===== config.mk =====
export PLATFORM = asap7
export DESIGN_NAME = fetch_sequencer
export DESIGN_NICKNAME = d
export VERILOG_FILES = /design/src/rtl/cpu_pkg.sv /design/src/rtl/next_pc_unit.sv /design/src/rtl/fetch_sequencer.sv
export SDC_FILE = /design/constraint.sdc
export NUM_CORES = 1
export LEC_CHECK = 0
export ABC_AREA = 1
export BUFFER_PORTS_ARGS = -buffer_cell BUFx2_ASAP7_75t_R
export CAP_MARGIN = 10
export CORE_AREA = 1 1 11.9 12.1
export CORNER = WC
export CTS_CLUSTER_SIZE = 12
export DETAILED_ROUTE_END_ITERATION = 6
export DIE_AREA = 0 0 12.9 13.1
export PLACE_DENSITY = 0.83
export SYNTH_ARGS = -nofsm -noshare
export SYNTH_HDL_FRONTEND = slang
export SYNTH_SLANG_ARGS = --single-unit

===== constraint.sdc =====
# times in ps, capacitances in fF
create_clock -name clk -period 695 [get_ports clk]
set_input_delay 0 -clock clk [delete_from_list [all_inputs] [get_ports clk]]
set_output_delay 0 -clock clk [all_outputs]
set_load 2 [all_outputs]

===== src/rtl/cpu_pkg.sv =====
// Shared definitions for the 16-bit core's run-control sequencer.
package cpu_pkg;

    localparam int          PC_W             = 16;
    localparam logic [15:0] RESET_PC_DEFAULT = 16'h0000;

    // Immediate widths used for branch (8) and jump/JAL (11) offsets.
    localparam int IMM8_W  = 8;
    localparam int IMM11_W = 11;

    // Sequencer state encoding.
    localparam logic [2:0] ST_IDLE  = 3'd0;
    localparam logic [2:0] ST_FETCH = 3'd1;
    localparam logic [2:0] ST_EXEC  = 3'd2;
    localparam logic [2:0] ST_PAUSE = 3'd3;
    localparam logic [2:0] ST_HALT  = 3'd4;

    typedef enum logic [2:0] {
        S_IDLE  = ST_IDLE,
        S_FETCH = ST_FETCH,
        S_EXEC  = ST_EXEC,
        S_PAUSE = ST_PAUSE,
        S_HALT  = ST_HALT
    } state_t;

    // Control-flow flags from the decoder for the instruction in EXEC.
    typedef struct packed {
        logic hlt;
        logic bcc;
        logic bcs;
        logic bne;
        logic beq;
        logic bal;
        logic jmp;
        logic jal_label;
        logic jal_rm;
        logic jr;
    } ctl_flags_t;

endpackage


===== src/rtl/next_pc_unit.sv =====
// Combinational next-PC resolution: flag priority, branch condition, offsets.
module next_pc_unit
    import cpu_pkg::*;
(
    input  logic [PC_W-1:0]    pc,
    input  logic [IMM11_W-1:0] imm,
    input  logic [PC_W-1:0]    rm_data,
    input  ctl_flags_t         flags,
    input  logic               flag_c,
    input  logic               flag_z,
    output logic [PC_W-1:0]    next_pc,
    output logic [PC_W-1:0]    pc_inc,
    output logic               link_req
);

    logic [PC_W-1:0] off8;
    logic [PC_W-1:0] off11;
    logic            br_taken;

    assign pc_inc = pc + 16'd1;
    assign off8   = {{(PC_W-IMM8_W){imm[IMM8_W-1]}}, imm[IMM8_W-1:0]};
    assign off11  = {{(PC_W-IMM11_W){imm[IMM11_W-1]}}, imm};

    assign br_taken = (flags.bcc & ~flag_c) | (flags.bcs &  flag_c)
                    | (flags.bne & ~flag_z) | (flags.beq &  flag_z);

    // HLT never writes the link register even if a JAL flag rides along.
    assign link_req = (flags.jal_label | flags.jal_rm) & ~flags.hlt;

    // Priority chain: HLT > register jumps > long jumps > short branches.
    always_comb begin
        next_pc = pc_inc;
        if (flags.hlt)
            next_pc = pc;
        else if (flags.jr | flags.jal_rm)
            next_pc = rm_data;
        else if (flags.jmp | flags.jal_label)
            next_pc = pc_inc + off11;
        else if (flags.bal | br_taken)
            next_pc = pc_inc + off8;
    end

endmodule


===== src/rtl/fetch_sequencer.sv =====
// Run-control FSM and PC/instruction registers for the 16-bit core.
module fetch_sequencer
    import cpu_pkg::*;
#(
    parameter logic [15:0] RESET_PC        = RESET_PC_DEFAULT,
    parameter logic        STEP_EN_DEFAULT = 1'b0
) (
    input  logic        clk,
    input  logic        rst_n,
    input  logic        start,
    input  logic        step_mode,
    input  logic        step,
    output logic        imem_req,
    output logic [15:0] imem_addr,
    input  logic        imem_ack,
    input  logic [15:0] imem_rdata,
    output logic [15:0] instr,
    output logic        instr_valid,
    input  logic        HLT,
    input  logic        BCC,
    input  logic        BCS,
    input  logic        BNE,
    input  logic        BEQ,
    input  logic        Bal,
    input  logic        JMP,
    input  logic        JAL_label_flag,
    input  logic        JAL_Rm_flag,
    input  logic        JR_flag,
    input  logic        flag_c,
    input  logic        flag_z,
    input  logic [15:0] rm_data,
    output logic [15:0] pc,
    output logic        link_we,
    output logic [15:0] link_data,
    output logic        commit,
    output logic        halted
);

    state_t      state, state_nxt;
    logic        step_lat;
    logic        load_rst_pc;
    logic        enter_fetch;
    logic        in_exec;
    logic [15:0] pc_r, instr_r, npc, pc_inc;
    logic        link_req;
    ctl_flags_t  flags;

    assign flags = '{hlt: HLT, bcc: BCC, bcs: BCS, bne: BNE, beq: BEQ, bal: Bal,
                     jmp: JMP, jal_label: JAL_label_flag, jal_rm: JAL_Rm_flag,
                     jr: JR_flag};

    next_pc_unit u_npc (
        .pc       (pc_r),
        .imm      (instr_r[IMM11_W-1:0]),
        .rm_data  (rm_data),
        .flags    (flags),
        .flag_c   (flag_c),
        .flag_z   (flag_z),
        .next_pc  (npc),
        .pc_inc   (pc_inc),
        .link_req (link_req)
    );

    // Next-state logic; start restarts from IDLE, PAUSE and HALT, and beats step.
    always_comb begin
        state_nxt   = state;
        load_rst_pc = 1'b0;
        case (state)
            S_IDLE:  if (start) begin state_nxt = S_FETCH; load_rst_pc = 1'b1; end
            S_FETCH: if (imem_ack) state_nxt = S_EXEC;
            S_EXEC:  begin
                if (HLT)           state_nxt = S_HALT;
                else if (step_lat) state_nxt = S_PAUSE;
                else               state_nxt = S_FETCH;
            end
            S_PAUSE: begin
                if (start)     begin state_nxt = S_FETCH; load_rst_pc = 1'b1; end
                else if (step) state_nxt = S_FETCH;
            end
            S_HALT:  if (start) begin state_nxt = S_FETCH; load_rst_pc = 1'b1; end
            default: state_nxt = S_IDLE;
        endcase
    end

    assign enter_fetch = (state_nxt == S_FETCH) && (state != S_FETCH);
    assign in_exec     = (state == S_EXEC);

    // State register.
    always_ff @(posedge clk or negedge rst_n) begin
        if (!rst_n) state <= S_IDLE;
        else        state <= state_nxt;
    end

    // PC, fetched word and step latch; the latch re-samples on each FETCH entry.
    always_ff @(posedge clk or negedge rst_n) begin
        if (!rst_n) begin
            pc_r     <= RESET_PC;
            instr_r  <= 16'h0000;
            step_lat <= STEP_EN_DEFAULT;
        end else begin
            if (load_rst_pc)  pc_r <= RESET_PC;
            else if (in_exec) pc_r <= npc;
            if (state == S_FETCH && imem_ack) instr_r <= imem_rdata;
            if (enter_fetch) step_lat <= step_mode;
        end
    end

    assign imem_req    = (state == S_FETCH);
    assign imem_addr   = pc_r;
    assign pc          = pc_r;
    assign instr       = instr_r;
    assign instr_valid = in_exec;
    assign commit      = in_exec;
    assign link_we     = in_exec & link_req;
    assign link_data   = in_exec ? pc_inc : 16'h0000;
    assign halted      = (state == S_HALT);

endmodule


==> run metrics, run 1 <==
fin. max-slew vios 0; Core Rows 40; critical-path maximum fanout 5; NetSw around 0.00032 W; Die Width 12.9 um; status finished clean; Root Driver BUFx4; core area about 120 um2; fin crit share 0.968; Leakage 923 nW; sequential share of the synthesized area 0.213; top post-synthesis cells by area DFFASRHQNx1 (21%), NOR2x1 (9.1%), OAI21x1 (7.8%); Setup CP Type flip-flop to flip-flop; wire length on M4 between 150 and 200 um; cell chain of the critical path XNOR2x2 -> FAx1 -> FAx1 -> INVx1 -> NAND3x1 -> AOI21x1 -> AOI21x1 -> OAI21x1 -> AOI21x1 -> AND2x2 -> OAI21x1 -> OAI21x1 -> NAND2x1; Crit path arrival time 727 ps; Max clock buf depth 2; combinational power share 0.780; Clock Power Share 0.055; Synth Instances 564; most frequent cell after synthesis INVx1; Fin Clk Skew between 4 and 5 ps; Top FF cell, synth DFFASRHQNx1; Core Util, Final 0.698; clock slew at reported path FFs approximately 35 ps; vias per cell approximately 6.5; crit end category flip-flop; Hold WC Path Type primary input to flip-flop; Port Buf Inserts between 100 and 150; latest clock arrival within the worst-skew pair 81 ps; Boundary Pins 119; Synth-to-Final Area Change 27.5%; M3 wire len around 840 um; dpl hpwl roughly 1300 um; fin nets 835; relative slew slack 0.311; routed len/inst between 1.5 and 2 um; gpl congestion 0.599; cts bufs inserted 5; pwr dens roughly 7600 nW/um2; Netlist Area Pre-Place 64.2 um2; Post-Place Cells 763; initial drt markers 83; Non-Filler Instances ~860; DRT Pass-1 Iters 4; highest clock rate between 1000 and 1500 MHz; Tightest Pin Transition around 220 ps; largest net degree at the start of global routing 33; CTS H-tree lvls 2; CP max-delay cell DFFASRHQNx1; top post-synthesis cells by count INVx1 (81), NOR2x1 (67), NAND2x1 (56); routed length on M2 521 um; Synth top area share 0.213; critical path data required time 749 ps; GRT Overall Usage 0.118; drt drc 0; Synthesis Warnings 1; Power, Total 0.000626 W; # setup viols final 0; Die Ht roughly 13 um; cell area after layout 81.8 um2; sequential power share 0.164; Int Power between 0.0003 and 0.0004 W; full die area between 150 and 200 um2; CTS sink cnt 36; Post-DRT Antenna Nets 0; Max VDD drop about 3.9 mV; grt ovf 0; global-route wire length before repair roughly 2600 um; Yosys cell types 32; CTS tree built; DP Area ~74 um2; ANT cells 0; share of synthesized registers carrying an async set or reset 1.00; Max-Cap Viols 0; slowest cell delay on critical path 118 ps; Critical Path Source Type flip-flop; Sw Share 0.509; routed wire length around 1600 um; fin crit period approximately 670 ps; vias in the first global route roughly 5500; number of synthesized register bits 36; starting density of the core 0.547; setup TNS 0 ps; share of cells above drive strength 1 0.429; vias approximately 5600; Mean Syn Cell Area about 0.11 um2; final hold vios 0; largest area contributor in the synthesized netlist DFFASRHQNx1
## registers in the layout (all words and copies together) (netlist names)
register / count
state: 3
instr: 16
imem_addr: 16
step_lat: 1
## cells in the final DEF (no fill, tap or decap), types with 3 or more instances in the layout
master and instances:
OR3x1 4, NAND2x2 12, TIEHIx1 36, NOR2x2 7, NAND3x1 9, BUFx4 5
XOR2x2 26, AO32x1 7, AND2x2 27, INVx2 6, NOR3x1 6, AND3x1 12
NAND2x1 56, NAND3x2 3, INVx1 81, BUFx2 217, DFFASRHQNx1 36, AO22x1 9
AO21x1 39, AOI21x1 36, OA21x2 21, XNOR2x2 3, NOR2x1 67, OAI21x1 43
## cell families (layout without fill, tap and decap cells)
kind of cell,Yosys count,after routing,share of synthesized area
and+or+nand+nor,209,209,0.331
xor gates and xnor gates,29,29,0.0725
buffers and inverters,130,314,0.111
other,1,36,0.000682
adders and majority gates,2,2,0.00636
DFF,36,36,0.213
AOI/OAI and AO/OA,157,157,0.266
## path summary, 6_finish.rpt
path | slack [ps] | to | startpoint | cells past startpoint
worst max-delay path | 22 | imem_addr[15]$_DFFE_PN0P_ | imem_addr[1]$_DFFE_PN0P_ | 13
worst min-delay path | 4 | imem_addr[11]$_DFFE_PN0P_ | rm_data[11] | 5
worst max register to register | 22 | imem_addr[15]$_DFFE_PN0P_ | imem_addr[1]$_DFFE_PN0P_ | 13
worst min register to register | 104 | imem_addr[8]$_DFFE_PN0P_ | imem_addr[8]$_DFFE_PN0P_ | 1
max in group asynchronous | 602 | instr[3]$_DFFE_PN0P_ | rst_n | 5
min in group asynchronous | 15 | imem_addr[13]$_DFFE_PN0P_ | rst_n | 5
## timing repair
item,4_1_cts,5_1_grt
endpoints found under the setup margin,2,7
hold buffers,86,2
pin swaps,0,2
resized for setup,0,0
setup buffers,1,4
hold endpoints to repair,46,2
## critical path: cells and delay by family (launching register included)
kind / cells / cell delay, ps
AO/OA/AOI/OAI: 6 / 199
flip-flops: 1 / 118
AND/OR/NAND/NOR: 3 / 80
buffers and inverters: 1 / 34
XOR/XNOR: 1 / 79
adder cells (fa/ha/maj): 2 / 133
## per-layer routing
layer | vias up | track usage | share of wire
M2 | 2944 | 0.240 | 0.32
M4 | 64 | 0.0426 | 0.12
M7 | - | 0 | 0
M5 | 0 | 0.0258 | 0.034
M3 | 384 | 0.265 | 0.52
M6 | 0 | 0 | 0
M1 | 2175 | - | -
## layout make-up
class,count,area [um2]
Clock buffer,7,0.860
Fill cell,587,35.4
Inverter,88,3.97
Multi-Input combinational cell,397,43.4
Sequential cell,36,13.6
Tap cell,80,2.33
Tie cell,36,1.57
Timing Repair Buffer,219,16.1
## per-stage QoR
stage,setup slack [ps],hold slack (ps)
2_1_floorplan,41.9,-28.2
3_3_place_gp,12.6,14.2
3_5_place_dp,-2.53,15.0
4_1_cts,3.14,0.178
5_1_grt,-0.562,0.833
6_report,22.2,3.52
## power by group through the flow
stage | combinational [W] | sequential (W) | clock [W]
3_3_place_gp | 0.000455 | 0.000104 | 0
2_1_floorplan | 0.000400 | 0.000100 | 0
4_1_cts | 0.000482 | 0.000103 | 0.0000347
6_report | 0.000488 | 0.000103 | 0.0000346
3_5_place_dp | 0.000461 | 0.000105 | 0
5_1_grt | 0.000511 | 0.000105 | 0.0000363
No activity file was read; power rests on OpenSTA's default activity.
==> run 2: changes to the inputs <==
--- a/config.mk
+++ b/config.mk
@@ -8,12 +8,14 @@
 export ABC_AREA = 1
 export BUFFER_PORTS_ARGS = -buffer_cell BUFx2_ASAP7_75t_R
 export CAP_MARGIN = 10
-export CORE_AREA = 1 1 11.9 12.1
+export CORE_AREA = 1 1 12.3 12.5
 export CORNER = WC
 export CTS_CLUSTER_SIZE = 12
 export DETAILED_ROUTE_END_ITERATION = 6
-export DIE_AREA = 0 0 12.9 13.1
-export PLACE_DENSITY = 0.83
+export DIE_AREA = 0 0 13.3 13.5
+export PLACE_DENSITY = 0.84
 export SYNTH_ARGS = -nofsm -noshare
 export SYNTH_HDL_FRONTEND = slang
+export SYNTH_HIERARCHICAL = 1
+export SYNTH_MINIMUM_KEEP_SIZE = 0
 export SYNTH_SLANG_ARGS = --single-unit
==> run 2 against run 1 <==
  * The flow now finishes with violations (setup timing)
  * Die area increased by 6.2%
  * Clock power decreased by 8.1%
  * Core utilization increased by 2.0 points
  * Critical path type unchanged
  * Critical endpoint is now imem_addr[9]$_DFFE_PN0P_
  * Largest power group unchanged
==> run metrics, run 2 <==
status finished, violations left; violated checks setup timing; fin nets 939 (+12%); Power, Total 0.000503 W (-20%); Synth Instances 643 (+14%); Yosys cell types 37 (+16%); multi-input logic area 49.7 um2 (+15%); full die area 180 um2 (+6.2%); global-route wire length before repair 2890 um (+13%); Synth top area share 0.191 (-0.0215); dpl hpwl 1400 um (+11%); WP buf/inv 4 (+3); Die Ht 13.5 um (+3.1%); Port Buf Inserts 118 (unchanged); reg-to-reg slack, setup -16 ps (-39 ps); Critical Path Source Type flip-flop; top post-synthesis cells by area DFFASRHQNx1 (19%), NAND2x1 (8.3%), INVx1 (6.7%); critical path data required time 752 ps (+3 ps); Mean Syn Cell Area 0.111 um2 (-2.4%); Tightest Pin Transition 245 ps (+24.0 ps); critical-path maximum fanout 4 (-1); Top FF cell, synth DFFASRHQNx1; wire length on M4 173 um (-9.4%); Fin Clk Skew 5.89 ps (+1.13 ps); fillers 624 (+6.3%); CTS H-tree lvls 2 (unchanged); Hold WC Path Type primary input to flip-flop; Post-DRT Antenna Nets 0 (unchanged); highest routed layer M5; most frequent cell after synthesis INVx1; Synthesis Warnings 33 (+32); Critical Path Source imem_addr[0]$_DFFE_PN0P_; routed wire length 1810 um (+13%); CTS tree built; latest clock arrival within the worst-skew pair 85 ps (+4 ps); Sequential cell area 13.6 um2 (unchanged); pwr dens 5500 nW/um2 (-28%); Max-Cap Viols 0 (unchanged); FF-to-FF Start imem_addr[0]$_DFFE_PN0P_; # setup viols final 6 (+6); DRT Pass-1 Iters 4 (unchanged); RSZ-0062 raised after global routing yes; crit end category flip-flop; fin. max-slew vios 0 (unchanged); clock slew at reported path FFs 40 ps (+5 ps); Netlist Area Pre-Place 71.4 um2 (+11%); core area 127 um2 (+8.7%); highest clock rate 1410 MHz (-5.4%); Crit path arrival time 768 ps (+41 ps); vias in the first global route 6289 (+15%); share of cells above drive strength 1 0.490 (+0.0607); GRT Overall Usage 0.124 (+0.00622); commonest cells after routing, fill and taps aside BUFx2 (226), INVx1 (99), NAND2x1 (62); Max VDD drop 2.93 mV (-25%); routed len/inst 1.86 um (+0.13%); vias per cell 6.43 (-0.32%); largest net degree at the start of global routing 38 (+15%); fin crit period 711 ps (+38.6 ps); CP max-delay cell DFFASRHQNx1; vias 6250 (+12%); Core Rows 42 (+5.0%); drt drc 0 (unchanged); cell chain of the critical path INVx2 -> XOR2x2 -> FAx1 -> BUFx3 -> FAx1 -> INVx1 -> NOR2x1 -> AOI21x1 -> OAI21x1 -> BUFx3 -> AO21x1 -> AOI21x1 -> OA21x2 -> NOR3x1 -> OAI22x1 -> AND2x2 -> AO21x2; share of synthesized registers carrying an async set or reset 1.00 (unchanged); initial drt markers 87 (+4.8%); Max clock buf depth 2 (unchanged); slowest cell delay on critical path 99 ps (-19 ps); final hold vios 0 (unchanged); number of synthesized register bits 36 (unchanged); cts bufs inserted 5 (unchanged); routed length on M2 562 um (+7.9%); CTS sink cnt 36 (unchanged); M3 wire len 992 um (+19%); CP top delay family compound AO/OA/AOI/OAI gates; grt ovf 0 (unchanged); hold path startpoint start; relative slew slack 0.235 (-0.0751); Boundary Pins 119 (unchanged); Die Width 13.3 um (+3.1%); Worst Slack Setup Final -16.4 ps (-38.6 ps); Leakage 1130 nW (+22%); commonest non-fill, non-tap cell in the layout BUFx2; Root Driver BUFx4; Setup CP Type flip-flop to flip-flop; largest area contributor in the synthesized netlist DFFASRHQNx1; Core Util, Final 0.718 (+0.0203); ANT cells 0 (unchanged); top post-synthesis cells by count INVx1 (109), NAND2x1 (68), AND2x2 (51); Synth-to-Final Area Change 28.1%; sequential share of the synthesized area 0.191 (-0.0215); gpl congestion 0.626 (+4.5%); fin crit share 1.02 (+0.0556); starting density of the core 0.560 (+0.0130)
==> run 2: changes by cell type after synthesis, sizes merged, moves of 5 or more <==
cell / change
AND3: +7
BUF: -6
OA21: +8
NAND3: +5
AO22: -6
NOR2: -19
INV: +32
AND2: +23
NAND2: +16
AO32: -7
AO21: +19
==> run 2: through the flow <==
step                      instances  hold WS (ps)  TNS [ps]  setup slack [ps]  instance area (um2)
after global routing            972          1.30      -162             -31.2                 91.5
after global placement          891          44.4     -27.3             -8.45                 84.3
after CTS                       967         0.579     -1.79             -1.79                 90.4
final                           972          2.11     -41.4             -16.4                 91.5
after detailed placement        891          44.0     -88.4             -24.0                 84.3
after floorplan                 678         -28.2    -0.505            -0.505                 73.0
==> run 2: kinds of logic (layout without fill, tap and decap cells) <==
family,Yosys count,in the layout,synth area share
buf+inv,156,366,0.122
xor+xnor,32,32,0.0721
simple gates,238,238,0.340
flops,36,36,0.191
other cells,1,36,0.000613
compound gates,178,178,0.268
fa+ha+maj,2,2,0.00572
==> run 2: routing by layer <==
layer | up-vias | GRT usage
M1 | 2455 | -
M2 | 3314 | 0.240
M3 | 400 | 0.292
M4 | 81 | 0.0318
M5 | 0 | 0.0353
M6 | 0 | 0
M7 | - | 0
==> run 2: tightest hold or removal path: cells and delay by family <==
kind,cells,cell delay [ps]
buffers and inverters,4,82
AO/OA/AOI/OAI,1,33
==> run 2: path summary, 6_finish.rpt <==
path | end | cells past startpoint
worst max-delay path | imem_addr[9]$_DFFE_PN0P_ | 17
worst min-delay path | state[2]$_DFF_PN0_ | 5
worst max register to register | imem_addr[9]$_DFFE_PN0P_ | 17
worst min register to register | instr[14]$_DFFE_PN0P_ | 2
max in group asynchronous | imem_addr[1]$_DFFE_PN0P_ | 5
min in group asynchronous | imem_addr[11]$_DFFE_PN0P_ | 5
==> run 2: timing repair <==
item / in CTS / in global routing
setup endpoints to repair: 8 / 9
endpoints found under the hold margin: 55 / 1
setup buffers: 11 / 4
pin swaps: 13 / 17
hold buffers: 57 / 1
==> run 2: layout make-up <==
| type | instances | share of cell area |
|---|---|---|
| clock inverter | 3 | 0.00303 |
| sequential | 36 | 0.149 |
| tap | 84 | 0.0268 |
| clock buffer | 5 | 0.00558 |
| multi-input combinational | 450 | 0.543 |
| tie | 36 | 0.0172 |
| timing repair buffer | 238 | 0.194 |
| inverter | 120 | 0.0611 |
==> run 2: power breakdown <==
part / total, W / switching (W) / internal, W
sequential: 0.0000762 / 0.0000101 / 0.0000661
combinational: 0.000395 / 0.000222 / 0.000172
clock: 0.0000318 / 0.0000197 / 0.0000121
total: 0.000503 / 0.000252 / 0.000250
==> run 3: changes to the inputs <==
--- a/config.mk
+++ b/config.mk
@@ -5,15 +5,15 @@
 export SDC_FILE = /design/constraint.sdc
 export NUM_CORES = 1
 export LEC_CHECK = 0
-export ABC_AREA = 1
-export BUFFER_PORTS_ARGS = -buffer_cell BUFx2_ASAP7_75t_R
 export CAP_MARGIN = 10
-export CORE_AREA = 1 1 12.3 12.5
+export CORE_AREA = 1 1 12 12.2
 export CORNER = WC
 export CTS_CLUSTER_SIZE = 12
 export DETAILED_ROUTE_END_ITERATION = 6
-export DIE_AREA = 0 0 13.3 13.5
-export PLACE_DENSITY = 0.84
+export DIE_AREA = 0 0 13 13.2
+export DONT_BUFFER_PORTS = 1
+export PLACE_DENSITY = 0.78
+export REMOVE_ABC_BUFFERS = 1
 export SYNTH_ARGS = -nofsm -noshare
 export SYNTH_HDL_FRONTEND = slang
 export SYNTH_HIERARCHICAL = 1
==> run 3 against run 2 <==
  * The flow still finishes with violations (setup timing)
  * Largest cell class unchanged
  * Fmax is 3.9% lower
  * Via count increased by 2.0%
  * Synthesized cell count shrank 7.0%
  * Non-clock buffer count down 34
  * Final area down 7.8%
  * Register-to-register slack got worse by 29 ps
  * Sequential share of layout area grew 1.3 points
  * Count of clock-buffer cells in the layout unchanged
  * Worst setup slack got worse by 29 ps
==> run metrics, run 3 <==
status finished, violations left; violated checks setup timing; Worst Slack Setup Final -45.2 ps (-28.8 ps); Max-Cap Viols 0 (unchanged); reg-to-reg slack, setup -45 ps (-29 ps); Leakage 1020 nW (-9.4%); starting density of the core 0.579 (+0.0182); CP endpoint imem_addr[13]$_DFFE_PN0P_; CTS tree built; ANT cells 0 (unchanged); latest clock arrival within the worst-skew pair 84 ps (about the same); core area 121 um2 (-4.7%); CTS sink cnt 36 (unchanged); initial drt markers 138 (+59%); Critical Path Source Type flip-flop; top post-synthesis cells by area DFFASRHQNx1 (19%), AND2x2 (8.0%), XNOR2x2 (5.3%); Setup CP Type flip-flop to flip-flop; fin nets 828 (-12%); gpl congestion 0.587 (-6.2%); relative slew slack 0.197 (-0.0379); Boundary Pins 119 (unchanged); Synthesis Warnings 33 (unchanged); fin crit share 1.06 (+0.0414); Max VDD drop 3.13 mV (+6.7%); dpl hpwl 1360 um (-2.9%); Hold WC Path Type primary input to flip-flop; final hold vios 0 (unchanged); critical path data required time 774 ps (+22 ps); most frequent cell after synthesis AND2x2; Fin Clk Skew 5.84 ps (-0.0552 ps); CTS H-tree lvls 2 (unchanged); Tightest Pin Transition 257 ps (+12.1 ps); GRT Overall Usage 0.132 (+0.00782); clock slew at reported path FFs 39 ps (about the same); Post-DRT Antenna Nets 0 (unchanged); DRT Pass-1 Iters 4 (unchanged); full die area 172 um2 (-4.4%); routed len/inst 2.22 um (+19%); routed wire length 1900 um (+5.2%); drt drc 0 (unchanged); share of cells above drive strength 1 0.534 (+0.0442); vias 6375 (+2.0%); Reg2Reg Depth 14 (-3); RSZ-0062 raised after global routing yes; Mean Syn Cell Area 0.117 um2 (+5.8%); pwr dens 7220 nW/um2 (+31%); Netlist Area Pre-Place 70.2 um2 (-1.6%); slowest cell delay on critical path 98 ps (about the same); share of synthesized registers carrying an async set or reset 1.00 (unchanged); commonest cells after routing, fill and taps aside BUFx2 (185), AND2x2 (63), INVx1 (54); Synth Instances 598 (-7.0%); # setup viols final 10 (+4); Max clock buf depth 2 (unchanged); Port Buf Inserts 0 (-100%); commonest non-fill, non-tap cell in the layout BUFx2; Critical Path Source imem_addr[0]$_DFFE_PN0P_; sequential share of the synthesized area 0.194 (+0.00318); cell chain of the critical path INVx2 -> XOR2x2 -> FAx1 -> FAx1 -> INVx1 -> OA221x2 -> OR4x1 -> AND2x4 -> OAI21x1 -> AND5x1 -> AOI211x1 -> OR4x1 -> OA21x2 -> OA211x2; Crit Reg-Reg Endpoint imem_addr[13]$_DFFE_PN0P_; WP buf/inv 2 (-2); Die Ht 13.2 um (-2.2%); fin. max-slew vios 0 (unchanged); Yosys cell types 53 (+43%); number of synthesized register bits 36 (unchanged); Crit path arrival time 819 ps (+51 ps); Post-Place Worst Slack -58.2 ps (-34.2 ps); Synth-to-Final Area Change 20.1%; FF-to-FF Start imem_addr[0]$_DFFE_PN0P_; grt ovf 0 (unchanged); Root Driver BUFx4; top post-synthesis cells by count AND2x2 (64), INVx1 (58), BUFx2 (49); crit end category flip-flop; Hold Crit Depth 3 (-2); Core Rows 41 (-2.4%); global-route wire length before repair 2940 um (+1.7%); Die Width 13 um (-2.3%); CP top delay family simple AND/OR/NAND/NOR gates; Synth top area share 0.194 (+0.00318); cts bufs inserted 5 (unchanged); setup TNS -368 ps (-327 ps); vias per cell 7.42 (+15%); largest net degree at the start of global routing 37 (-2.6%); critical-path maximum fanout 5 (+1); CP max-delay cell DFFASRHQNx1; fin crit period 740 ps (+28.8 ps); largest area contributor in the synthesized netlist DFFASRHQNx1; Stages on worst setup path 14 (-3); Top FF cell, synth DFFASRHQNx1; vias in the first global route 5994 (-4.7%); highest clock rate 1350 MHz (-3.9%)
-- run 3: cell count changes after synthesis, sizes merged, moves of 14 or more --
cell | before | now
INV | 120 | 68
NAND2 | 84 | 34
NOR2 | 55 | 17
BUF | 36 | 68
OA211 | 1 | 30
XNOR2 | 3 | 30
OAI21 | 39 | 15
OR3 | 5 | 28
XOR2 | 29 | 6
AO21 | 58 | 37
AOI21 | 38 | 19
AND4 | 0 | 18
OR4 | 0 | 14
-- run 3: cell type report --
type                            count  area [um2]
Inverter                           68        3.28
Clock inverter                      3       0.277
Timing Repair Buffer              204        15.5
Clock buffer                        5       0.510
Tie cell                           36        1.57
Fill cell                         574        37.0
Multi-Input combinational cell    425        47.2
Sequential cell                    36        13.6
Tap cell                           82        2.39
-- run 3: worst min path at each step --
stage	from	to
after floorplan	rst_n	imem_addr[0]$_DFFE_PN0P_
after global placement	rst_n	imem_addr[2]$_DFFE_PN0P_
after detailed placement	rst_n	imem_addr[2]$_DFFE_PN0P_
after CTS	HLT	imem_addr[2]$_DFFE_PN0P_
after global routing	HLT	imem_addr[2]$_DFFE_PN0P_
final	HLT	imem_addr[2]$_DFFE_PN0P_
-- run 3: report_power, final --
group           total, W  internal [W]  switching [W]
Sequential     0.0000866     0.0000741      0.0000124
Clock          0.0000319     0.0000122      0.0000197
Combinational   0.000490      0.000244       0.000245
-- run 3: tightest hold or removal path: cells and delay by family --
kind	cells	cell delay, ps
AO/OA/AOI/OAI	2	71
AND/OR/NAND/NOR	1	39
-- run 3: per-stage QoR --
step                      hold WS [ps]  utilization  total power (W)  cell area, um2  cells
after global routing              1.63        0.695         0.000629            84.3    859
after global placement           -26.6        0.631         0.000522            76.6    763
after detailed placement         -26.6        0.631         0.000529            76.6    763
after CTS                      0.00353        0.692         0.000595            84.0    857
final                             1.70        0.695         0.000609            84.3    859
after floorplan                  -28.2            -         0.000431            65.4    565
-- run 3: repair_timing --
| action | CTS | global route |
|---|---|---|
| pin swaps | 19 | 12 |
| setup endpoints to repair | 11 | 12 |
| gates cloned | 1 | 0 |
| resized for setup | 13 | 9 |
| hold buffers | 78 | 0 |
| endpoints found under the hold margin | 72 | 0 |
| setup buffers | 7 | 5 |
-- run 3: layer usage --
layer | global-route usage | vias to the layer above | wire length [um]
M6 | 0 | 0 | 0
M2 | 0.286 | 3301 | 573
M7 | 0 | - | 0
M1 | - | 2343 | -
M5 | 0.0302 | 0 | 67
M3 | 0.285 | 626 | 973
M4 | 0.0406 | 105 | 288
-- run 3: kinds of logic (layout without fill, tap and decap cells) --
kind of cell / after synthesis / in the layout / share of synthesized area
and+or+nand+nor: 222 / 222 / 0.303
AOI/OAI and AO/OA: 161 / 161 / 0.270
buffers and inverters: 136 / 280 / 0.136
xor gates and xnor gates: 36 / 36 / 0.0837
DFF: 36 / 36 / 0.194
adders and majority gates: 6 / 6 / 0.0133
other: 1 / 36 / 0.000623
